`src/rtl/hack_sequencer.sv`:
```
// rtl/hack_sequencer.sv - Multi-cycle Hack CPU control unit with A/D/PC registers and ALU
//
// hack_alu       : combinational Hack ALU (x, y, zx/nx/zy/ny/f/no -> out, zr, ng)
// hack_sequencer : FETCH/DECODE/LOAD/EXEC/STORE sequencer
//   i_clk, i_reset                                   clock, async active-high reset
//   o_imem_req, o_imem_addr, i_imem_rdata, i_imem_ack instruction fetch handshake
//   o_dmem_req, o_dmem_we, o_dmem_addr, o_dmem_wdata,
//   i_dmem_rdata, i_dmem_ack                         data memory handshake
//   o_pc, o_a_out, o_d_out                           committed PC, A and D
//   o_instr_done                                     one-cycle pulse after each commit

module hack_alu (
   input  logic [15:0] i_x,
   input  logic [15:0] i_y,
   input  logic        i_zx,
   input  logic        i_nx,
   input  logic        i_zy,
   input  logic        i_ny,
   input  logic        i_f,
   input  logic        i_no,
   output logic [15:0] o_out,
   output logic        o_zr,
   output logic        o_ng
);
   logic [15:0] w_x;
   logic [15:0] w_y;
   logic [15:0] w_f;

   always_comb begin
      w_x = i_zx ? 16'h0000 : i_x;
      if (i_nx) w_x = ~w_x;
      w_y = i_zy ? 16'h0000 : i_y;
      if (i_ny) w_y = ~w_y;
      w_f = i_f ? (w_x + w_y) : (w_x & w_y);
   end

   assign o_out = i_no ? ~w_f : w_f;
   assign o_zr  = (o_out == 16'h0000);
   assign o_ng  = o_out[15];
endmodule

module hack_sequencer (
   input  logic        i_clk,
   input  logic        i_reset,
   output logic        o_imem_req,
   output logic [14:0] o_imem_addr,
   input  logic [15:0] i_imem_rdata,
   input  logic        i_imem_ack,
   output logic        o_dmem_req,
   output logic        o_dmem_we,
   output logic [14:0] o_dmem_addr,
   output logic [15:0] o_dmem_wdata,
   input  logic [15:0] i_dmem_rdata,
   input  logic        i_dmem_ack,
   output logic [14:0] o_pc,
   output logic [15:0] o_a_out,
   output logic [15:0] o_d_out,
   output logic        o_instr_done
);
   typedef enum logic [2:0] {
      S_FETCH  = 3'd0,
      S_DECODE = 3'd1,
      S_LOAD   = 3'd2,
      S_EXEC   = 3'd3,
      S_STORE  = 3'd4
   } state_t;

   state_t      r_state;
   state_t      w_state_nxt;
   logic [14:0] r_pc;
   logic [15:0] r_a;
   logic [15:0] r_d;
   logic [15:0] r_ir;
   logic [15:0] r_mbuf;
   logic [15:0] r_res;
   logic        r_zr;
   logic        r_ng;
   logic        r_done;

   logic [15:0] w_alu_y;
   logic [15:0] w_alu_out;
   logic        w_alu_zr;
   logic        w_alu_ng;
   logic        w_commit;
   logic [15:0] w_cres;
   logic        w_czr;
   logic        w_cng;
   logic        w_jmp;
   logic [14:0] w_pc_inc;

   assign w_alu_y = r_ir[12] ? r_mbuf : r_a;

   hack_alu u_alu (
      .i_x   (r_d),
      .i_y   (w_alu_y),
      .i_zx  (r_ir[11]),
      .i_nx  (r_ir[10]),
      .i_zy  (r_ir[9]),
      .i_ny  (r_ir[8]),
      .i_f   (r_ir[7]),
      .i_no  (r_ir[6]),
      .o_out (w_alu_out),
      .o_zr  (w_alu_zr),
      .o_ng  (w_alu_ng)
   );

   // Commit source: live ALU result when committing straight from EXEC,
   // otherwise the values latched in EXEC (STORE path).
   always_comb begin
      w_state_nxt = r_state;
      w_commit    = 1'b0;
      w_cres      = r_res;
      w_czr       = r_zr;
      w_cng       = r_ng;
      case (r_state)
         S_FETCH: begin
            if (i_imem_ack) w_state_nxt = S_DECODE;
         end
         S_DECODE: begin
            if (!r_ir[15]) begin
               w_commit    = 1'b1;
               w_state_nxt = S_FETCH;
            end else if (r_ir[12]) begin
               w_state_nxt = S_LOAD;
            end else begin
               w_state_nxt = S_EXEC;
            end
         end
         S_LOAD: begin
            if (i_dmem_ack) w_state_nxt = S_EXEC;
         end
         S_EXEC: begin
            if (r_ir[3]) begin
               w_state_nxt = S_STORE;
            end else begin
               w_commit    = 1'b1;
               w_cres      = w_alu_out;
               w_czr       = w_alu_zr;
               w_cng       = w_alu_ng;
               w_state_nxt = S_FETCH;
            end
         end
         S_STORE: begin
            if (i_dmem_ack) begin
               w_commit    = 1'b1;
               w_state_nxt = S_FETCH;
            end
         end
         default: w_state_nxt = S_FETCH;
      endcase
   end

   assign w_jmp    = (r_ir[2] & w_cng) | (r_ir[1] & w_czr) | (r_ir[0] & ~w_czr & ~w_cng);
   assign w_pc_inc = r_pc + 15'd1;

   always_ff @(posedge i_clk or posedge i_reset) begin
      if (i_reset) begin
         r_state <= S_FETCH;
         r_pc    <= 15'd0;
         r_a     <= 16'd0;
         r_d     <= 16'd0;
         r_ir    <= 16'd0;
         r_mbuf  <= 16'd0;
         r_res   <= 16'd0;
         r_zr    <= 1'b0;
         r_ng    <= 1'b0;
         r_done  <= 1'b0;
      end else begin
         r_state <= w_state_nxt;
         r_done  <= w_commit;
         if (r_state == S_FETCH && i_imem_ack) r_ir <= i_imem_rdata;
         if (r_state == S_LOAD && i_dmem_ack) r_mbuf <= i_dmem_rdata;
         if (r_state == S_EXEC) begin
            r_res <= w_alu_out;
            r_zr  <= w_alu_zr;
            r_ng  <= w_alu_ng;
         end
         if (w_commit) begin
            if (!r_ir[15]) begin
               r_a  <= {1'b0, r_ir[14:0]};
               r_pc <= w_pc_inc;
            end else begin
               // r_a on the right-hand side is still the pre-write A.
               if (r_ir[5]) r_a <= w_cres;
               if (r_ir[4]) r_d <= w_cres;
               r_pc <= w_jmp ? r_a[14:0] : w_pc_inc;
            end
         end
      end
   end

   // Requests are gated by reset so they drop in the same cycle reset rises.
   assign o_imem_req   = (r_state == S_FETCH) & ~i_reset;
   assign o_imem_addr  = r_pc;
   assign o_dmem_req   = ((r_state == S_LOAD) | (r_state == S_STORE)) & ~i_reset;
   assign o_dmem_we    = (r_state == S_STORE);
   assign o_dmem_addr  = r_a[14:0];
   assign o_dmem_wdata = r_res;
   assign o_pc         = r_pc;
   assign o_a_out      = r_a;
   assign o_d_out      = r_d;
   assign o_instr_done = r_done;
endmodule

```
`config.mk`:
```
export PLATFORM = ihp-sg13g2
export DESIGN_NAME = hack_sequencer
export DESIGN_NICKNAME = d
export VERILOG_FILES = /design/src/rtl/hack_sequencer.sv
export SDC_FILE = /design/constraint.sdc
export NUM_CORES = 1
export LEC_CHECK = 0
export BUFFER_PORTS_ARGS = -buffer_cell sg13g2_buf_4
export CORE_MARGIN = 18
export CORE_UTILIZATION = 40
export DETAILED_ROUTE_END_ITERATION = 7
export REMOVE_ABC_BUFFERS = 1
export SYNTH_ARGS = -nofsm -noshare
export SYNTH_HDL_FRONTEND = slang
export SYNTH_HIERARCHICAL = 1
export SYNTH_SLANG_ARGS = --single-unit
```
`constraint.sdc`:
```
create_clock -name i_clk -period 3.8 [get_ports i_clk]
set_input_delay 0.38 -clock i_clk [delete_from_list [all_inputs] [get_ports i_clk]]
set_output_delay 0.38 -clock i_clk [all_outputs]
set_load 0.03 [all_outputs]
```
==> results.toml, run 1 <==
[status]
status = "finished with violations"
violations = "max-fanout violations"

[routing]
viasPerCell = 6.142
first_iter_violations = 354
via_count = 6197
drc = 0
routed_wl_mm = 29.37
wire_per_inst_um = 29.10
drtAntennaViolNets = 0
drtPass1Iterations = 4

[layout]
area_growth_pct = 21.03
final_nets = 1036
nFillCells = 1844
utilization = 0.4937
n_antenna_cell = 0
drive_gt1_frac = 0.1774
fin_area_mm2 = 0.01579
final_cells = 1009

[yosys]
ys_types = 36
synth_top_area_share = 0.3793
yosys.area.top_type = "dfrbpq_1"
synth-seq-cells = 101
synth_area_leaders = "dfrbpq_1 38%, mux2_1 15%, xnor2_1 6.0%, nand2_1 3.6%, o21ai_1 3.5%"
yosys_warnings = 4
yosysSeqAreaShare = 0.3793
synthCells = 823
avgSynthCellArea_um2 = 15.85
syn_area_mm2 = 0.01305
synthFlopType = "dfrbpq_1"
yosysMostFrequentCell = "mux2_1"
yosys-top-cells-count = "108 x mux2_1, 101 x dfrbpq_1, 65 x nand2_1"

[run]
drv_cap = 0

[floorplanning]
die_w_um = 216.6
io_pins = 133
nWellTaps = 0
start_util = 0.4079
core_area_mm2 = 0.03198
fp.dieH_um = 216.6
die_area_mm2 = 0.04691
placementRows = 47

[worst_setup_path]
worst_ep_arrival_time_ps = 3770
worst-setup-path-type = "reg2reg"
crit_path_max_fanout = 8
path_cells = "inv_1 -> o21ai_1 -> nor2b_1 -> xnor2_1 -> xnor2_1 -> mux2_1 -> a21o_1 -> a22oi_1 -> buf_4 -> nor4_1 -> nor4_1 -> nand4_1 -> or4_1 -> or4_1 -> nor4_2 -> and4_1 -> nor4_2 -> a21oi_2 -> buf_8 -> buf_2 -> mux2_1 -> a22oi_1"
slowest_delay_ps = 250
worst_setup_path_end_kind = "flop"
critPathLaunchType = "flop"
r2r_start = "o_a_out[9]"
worst_ep_required_time_ps = 3970
cp_slowest_cell = "or4_1"
startpoint = "o_a_out[9]"

[sta]
min_period_over_period = 0.9462
fmax_mhz = 278.1
fin_crit_ps = 3595
slew_violations = 0
tightest_slew_ps = 444.2
drv_fanout = 1
final-setup-viol-count = 0
fin_skew_ps = 8.674
max_slew_margin = 0.8228
finalHoldViolCount = 0

[worst_hold_path]
hold_path_class = "in2reg"
hp-start = "i_imem_rdata[1]"

[placed_design]
place_area_mm2 = 0.01476
gp_congestion = 0.5255
io_buffers = 132
dpl.hpwl_mm = 23.68
place_inst = 961

[clocking]
clock_path_buffers = 2
cts-htree-levels = 4
postCtsHoldBufs = 0
cts_sinks = 101
clock_latency_ps = 300
cts_tree = "done"
clk_pin_slew_worst_paths_ps = 30
clockRootBuffer = "buf_8"
numCtsBuffers = 17

[global_routing]
grt_max_degree = 17
grt_pass1_vias = 6377
grt_overflow_total = 0
grt_first_pass_wirelength_mm = 45.12
antenna_found_initial = 0
grt_usage = 0.08331
-- cell usage in the layout (no fill, tap or decap), drive strengths merged --
cell and n:
mux2 108, a21oi 46, or4 6, o21ai 51, and4 8, buf 260, nand3b 9, nand2 65
dfrbpq 101, xnor2 54, nand2b 16, nor2b 42, nor2 43, a221oi 14, nor4 17, and2 18
nand4 14, and3 3, xor2 14, or3 6, a21o 8, a22oi 16, inv 47, nand3 20
nor3 13, or2 10
-- sequential cells by signal, summed over array words and instances (netlist names) --
signal / flops
o_a_out: 16
o_d_out: 16
o_dmem_wdata: 16
r_ir: 16
r_mbuf: 16
o_imem_addr: 15
r_state: 3
o_instr_done: 1
r_ng: 1
r_zr: 1
-- area by class of cell --
cell class | count | area, µm² | share of cell area
Clock buffer | 17 | 749.3 | 0.04746
Clock inverter | 11 | 59.88 | 0.003792
Inverter | 36 | 201.4 | 0.01276
Timing Repair Buffer | 243 | 2816 | 0.1783
Sequential cell | 101 | 4950 | 0.3135
Multi-Input combinational cell | 601 | 7013 | 0.4442
-- cell families (layout without fill, tap and decap cells) --
family | count (synthesis) | in the layout | share of synthesized area
buffers and inverters | 121 | 307 | 0.08317
multiplexers | 108 | 108 | 0.1502
AND/OR/NAND/NOR | 290 | 290 | 0.2057
AO/OA/AOI/OAI | 135 | 135 | 0.1059
XOR/XNOR | 68 | 68 | 0.07566
flip-flops | 101 | 101 | 0.3793
-- metrics by stage --
| stage | worst slack (ps) | hold WS [ps] | setup TNS [ps] |
|---|---|---|---|
| detailed placement | 80.04 | 309.6 | 0 |
| finish | 204.6 | 265.4 | 0 |
| CTS | 28.99 | 248.9 | 0 |
| floorplan | -11.24 | 297.1 | -11.24 |
| global route | -22.48 | 223.0 | -74.99 |
| global placement | 190.9 | 298.5 | 0 |
-- final timing paths --
path | endpoint | slack (ps) | cells after the start
max | o_imem_addr[5] | 200 | 22
min | r_ir[1] | 270 | 2
max reg2reg | o_imem_addr[5] | 200 | 22
min reg2reg | r_ir[13] | 310 | 1
max in group asynchronous | o_dmem_wdata[8] | 2590 | 5
min in group asynchronous | r_ir[2] | 400 | 2
-- layer usage --
layer	global-route usage	up-vias	wire length, µm
Metal3	0.1353	90	13310
Metal1	-	3264	-
Metal5	0	-	0
Metal4	0.001396	0	590
Metal2	0.2041	2843	15470
-- worst max-delay path, delay by kind of cell, from the launching register on --
family                 cells  cell delay, ps
multiplexers               2             360
buffers and inverters      4             460
XOR/XNOR                   2             360
flip-flops                 1             220
AND/OR/NAND/NOR            9            1500
AO/OA/AOI/OAI              5             570
-- what timing repair did --
item / CTS / global route
gates resized for setup: 0 / 14
hold endpoints to repair: 0 / 0
endpoints found under the setup margin: 0 / 15
setup buffers: 0 / 20
Power of run 1 is left out: the tool's default activity adds up to more than one toggle a clock period on the data nets, which glitch-free logic cannot reach.
==> run 2, diff against run 1 <==
Settings changed: REMOVE_ABC_BUFFERS 1 to unset.
==> run 2 against run 1 <==
Net effect: the flow still finishes with violations (max-fanout violations); count of clock-buffer cells in the layout stayed put; clock skew is 4.3 ps higher; register-to-register slack worse by 30 ps; wire length is 0.90% higher; worst hold slack worse by 2.7 ps; cell count is 0.79% lower; setup slack worse by 29 ps; core utilization is 0.33 points lower; first-iteration DRC count is 9.9% higher; critical path type unchanged.
==> results.toml, run 2 (synthesized netlist as in run 1, its figures left out) <==
[status]
status = "finished with violations"
violations = "max-fanout violations"

[sta]
tightest_slew_ps = 532.9
drv_fanout = 1
worst_slack_ps = 175.3
finalHoldViolCount = 0
fin_crit_ps = 3625
fmax_mhz = 275.9
max_slew_margin = 0.7875
fin_skew_ps = 13.01
min_period_over_period = 0.9539
final-setup-viol-count = 0
tns_ps = 0
slew_violations = 0

[worst_setup_path]
path_cells = "buf_2 -> nand2_1 -> o21ai_1 -> nand2b_1 -> xnor2_1 -> buf_1 -> o21ai_1 -> and2_1 -> nor4_1 -> a22oi_1 -> buf_1 -> or2_1 -> a221oi_1 -> xnor2_1 -> or4_1 -> or4_1 -> nor4_2 -> and4_1 -> nor4_2 -> a21oi_2 -> buf_2 -> mux2_1 -> a22oi_1"
cp_slowest_cell = "dfrbpq_2"
worst_ep_required_time_ps = 3970
regToRegEndpoint = "o_imem_addr[9]"
rrSetupSlack_ps = 180
crit_path_max_fanout = 8
worst_setup_path_end_kind = "flop"
worst_ep_arrival_time_ps = 3790
critPathLaunchType = "flop"
slowest_delay_ps = 230
r2r_start = "r_ir[12]"
worst-setup-path-type = "reg2reg"
r2r_cells = 23

[global_routing]
grt_overflow_total = 0
antenna_found_initial = 0
busiest_layer = "Metal2"
grt_max_degree = 17
grt_pass1_vias = 6271
grt_usage = 0.08292
grt_first_pass_wirelength_mm = 44.64
metal3_usage = 0.1349
metal4_usage = 0.003909
grt_util_metal2 = 0.2004

[floorplanning]
io_pins = 133
fp.dieH_um = 216.6
core_area_mm2 = 0.03198
die_area_mm2 = 0.04691
placementRows = 47
start_util = 0.4079
nWellTaps = 0
die_w_um = 216.6

[placed_design]
gp_congestion = 0.5278
io_buffers = 132
dpl.hpwl_mm = 24.35
place_area_mm2 = 0.01471
place_ws_ps = 17.01

[clocking]
clock_latency_ps = 310
numCtsBuffers = 17
clock_path_buffers = 2
cts-htree-levels = 4
cts_tree = "done"
cts_sinks = 101
clk_pin_slew_worst_paths_ps = 30
clockRootBuffer = "buf_8"

[layout]
drive_gt1_frac = 0.1768
mostFrequentLayoutCells = "134 x buf_4, 108 x mux2_1, 99 x dfrbpq_1"
fin_area_mm2 = 0.01568
layout_commonest_cell = "buf_4"
n_antenna_cell = 0
utilization = 0.4904
final_nets = 1028
area_growth_pct = 20.21

[routing]
drtAntennaViolNets = 0
via_count = 6350
first_iter_violations = 389
drc = 0
wire_per_inst_um = 29.60
viasPerCell = 6.344
routed_wl_mm = 29.63
drtPass1Iterations = 5

[worst_hold_path]
hold_path_class = "in2reg"
holdPathStages = 2
min_to = "r_ir[0]"
hp-start = "i_imem_rdata[0]"

[yosys]
syn-num-nets = 859

[run]
drv_cap = 0
## run 2: changes by cell type in the layout (fill, tap and decap cells not counted), sizes merged
cell and delta:
buf -8
## run 2: worst max-delay path by stage
stage,from,to,slack (ps)
finish,r_ir[12],o_imem_addr[9],180
global route,r_ir[12],o_imem_addr[13],-60
CTS,r_ir[12],o_imem_addr[1],9
detailed placement,r_ir[12],o_imem_addr[3],20
global placement,r_ir[12],o_imem_addr[3],110
floorplan,r_ir[12],o_imem_addr[5],460
## run 2: layout make-up
cell class                 count  area [µm²]
fill                        1853       16300
multi-input combinational    601        7029
sequential                   101        4952
timing repair buffer         235        2691
clock buffer                  17       749.3
inverter                      36       201.4
clock inverter                11       59.88
## run 2: what timing repair did
item,4_1_cts,5_1_grt
gates resized for setup,0,9
hold buffers,0,0
setup buffers,0,17
setup endpoints to repair,0,15
endpoints found under the hold margin,0,0
## run 2: per-layer routing
metal	up-vias	wire length, µm	share of wire
Metal5	-	0	0
Metal4	0	1116	0.038
Metal3	173	13400	0.45
Metal2	2920	15110	0.51
Metal1	3257	-	-
## run 2: worst max-delay path, delay by kind of cell, from the launching register on
family / cells / cell delay (ps)
AO/OA/AOI/OAI: 6 / 730
XOR/XNOR: 2 / 340
buffers and inverters: 4 / 540
flip-flops: 1 / 230
multiplexers: 1 / 190
AND/OR/NAND/NOR: 10 / 1440
## run 2: stage by stage
step	std cells	hold WS [ps]
after floorplan	823	297.0
after global placement	956	301.6
after detailed placement	956	307.3
after CTS	984	232.3
after global routing	1001	225.7
final	1001	262.7
Power of run 2 is left out for the same reason.
==> run 3, diff against run 2 <==
--- a/config.mk
+++ b/config.mk
@@ -11,2 +11,3 @@
 export DETAILED_ROUTE_END_ITERATION = 7
+export GPL_TIMING_DRIVEN = 0
 export SYNTH_ARGS = -nofsm -noshare
==> constraint.sdc (replaced) <==
create_clock -name i_clk -period 3.8 [get_ports i_clk]
set_input_delay 0.19 -clock i_clk [delete_from_list [all_inputs] [get_ports i_clk]]
set_output_delay 0.19 -clock i_clk [all_outputs]
set_load 0.03 [all_outputs]
==> run 3 against run 2 <==
Net effect: the run still ends with max-fanout violations unresolved; wire length up 12%; register-to-register slack about the same; global-route usage is 0.85 points higher; via count up 5.7%; first-iteration DRC count increased by 3.3%; critical path depth grew 4; worst hold slack worse by 190 ps; sequential share of layout area down 2.2 points; highest routed layer is now Metal5.
==> results.toml, run 3 (synthesized netlist as in run 1, its figures left out) <==
[status]
status = "finished with violations"
violations = "max-fanout violations"

[worst_setup_path]
path_common_cell = "buf_8"
worst_ep_required_time_ps = 3960
crit_path_max_fanout = 8
startpoint = "r_ir[12]"
rrSetupSlack_ps = 180
slowest_delay_ps = 220
worst-setup-path-type = "reg2reg"
worst_ep_arrival_time_ps = 3780
r2r_start = "r_ir[12]"
critPathLaunchType = "flop"
worst_setup_path_end_kind = "flop"
cp_slowest_cell = "and4_1"

[layout]
nFillCells = 1841
utilization = 0.5280
area_growth_pct = 29.43
layout_commonest_cell = "buf_4"
mostFrequentLayoutCells = "148 x buf_4, 139 x buf_1, 108 x mux2_1"
drive_gt1_frac = 0.2051
n_antenna_cell = 0
final_nets = 1124
fin_area_mm2 = 0.01688

[routing]
wl_metal4_mm = 1.386
first_iter_violations = 402
wl_metal3_mm = 15.40
routed.top_layer = "Metal5"
viasPerCell = 6.119
routed_wl_mm = 33.20
drc = 0
drtAntennaViolNets = 0
wire_per_inst_um = 30.26
wl_metal2_mm = 16.34
drtPass1Iterations = 4
via_count = 6713

[clocking]
clock_path_buffers = 2
numCtsBuffers = 17
cts-htree-levels = 4
clock_latency_ps = 320
cts_tree = "done"
cts_sinks = 101
clk_pin_slew_worst_paths_ps = 30
clockRootBuffer = "buf_8"

[global_routing]
grt_overflow_total = 0
grt_usage = 0.09138
grt_first_pass_wirelength_mm = 48.82
antenna_found_initial = 0
grt_pass1_vias = 6757
grt_max_degree = 17

[sta]
max_slew_margin = 0.8718
final-setup-viol-count = 0
finalHoldViolCount = 0
worst_slack_ps = 180.8
tns_ps = 0
fin_crit_ps = 3619
min_period_over_period = 0.9524
rsz0062_at_grt = "true"
slew_violations = 0
drv_fanout = 1
fin_skew_ps = 26.83
tightest_slew_ps = 321.4
fmax_mhz = 276.3

[floorplanning]
core_area_mm2 = 0.03198
io_pins = 133
start_util = 0.4079
die_area_mm2 = 0.04691
die_w_um = 216.6
fp.dieH_um = 216.6
placementRows = 47
nWellTaps = 0

[worst_hold_path]
hp-start = "i_imem_rdata[13]"
hold_path_class = "in2reg"

[run]
drv_cap = 0

[placed_design]
place_ws_ps = -689.9
gp_congestion = 0.5262
place_area_mm2 = 0.01538
io_buffers = 132
dpl.hpwl_mm = 26.69

[yosys]
syn-num-nets = 859
==> run 3: final timing paths <==
path	depth (start not counted)	endpoint
max	27	o_imem_addr[10]
min	2	r_ir[13]
max reg2reg	27	o_imem_addr[10]
min reg2reg	2	o_a_out[1]
max in group asynchronous	5	o_dmem_wdata[11]
min in group asynchronous	3	r_zr
==> run 3: layout make-up <==
cell class / count / area [µm²] / share of cell area
timing repair buffer: 247 / 2959 / 0.1753
multi-input combinational: 601 / 7047 / 0.4174
buffer: 84 / 909.0 / 0.05384
inverter: 36 / 203.2 / 0.01204
clock inverter: 11 / 59.88 / 0.003546
clock buffer: 17 / 749.3 / 0.04438
sequential: 101 / 4957 / 0.2936
==> run 3: per-layer routing <==
metal,vias up,track usage
Metal4,4,0.003909
Metal1,3447,-
Metal5,-,0
Metal3,201,0.1577
Metal2,3061,0.2096
==> run 3: repair_timing <==
action | CTS | global route
setup buffers | 18 | 29
pin swaps | 12 | 27
endpoints found under the setup margin | 15 | 15
hold endpoints to repair | 0 | 10
gates cloned | 0 | 0
gates resized for setup | 19 | 25
hold buffers | 0 | 10
==> run 3: stage by stage <==
step / cells / hold slack, ps
5_1_grt: 1097 / -0.1296
4_1_cts: 1058 / 52.40
3_3_place_gp: 955 / 307.6
2_1_floorplan: 823 / 297.0
6_report: 1097 / 70.35
3_5_place_dp: 1013 / 310.4
==> run 3: critical path: cells and delay by family (launching register included) <==
kind	cells	cell delay (ps)
AO/OA/AOI/OAI	5	550
multiplexers	1	150
AND/OR/NAND/NOR	11	1550
XOR/XNOR	1	120
buffers and inverters	9	870
flip-flops	1	210
Power of run 3 is left out for the same reason.
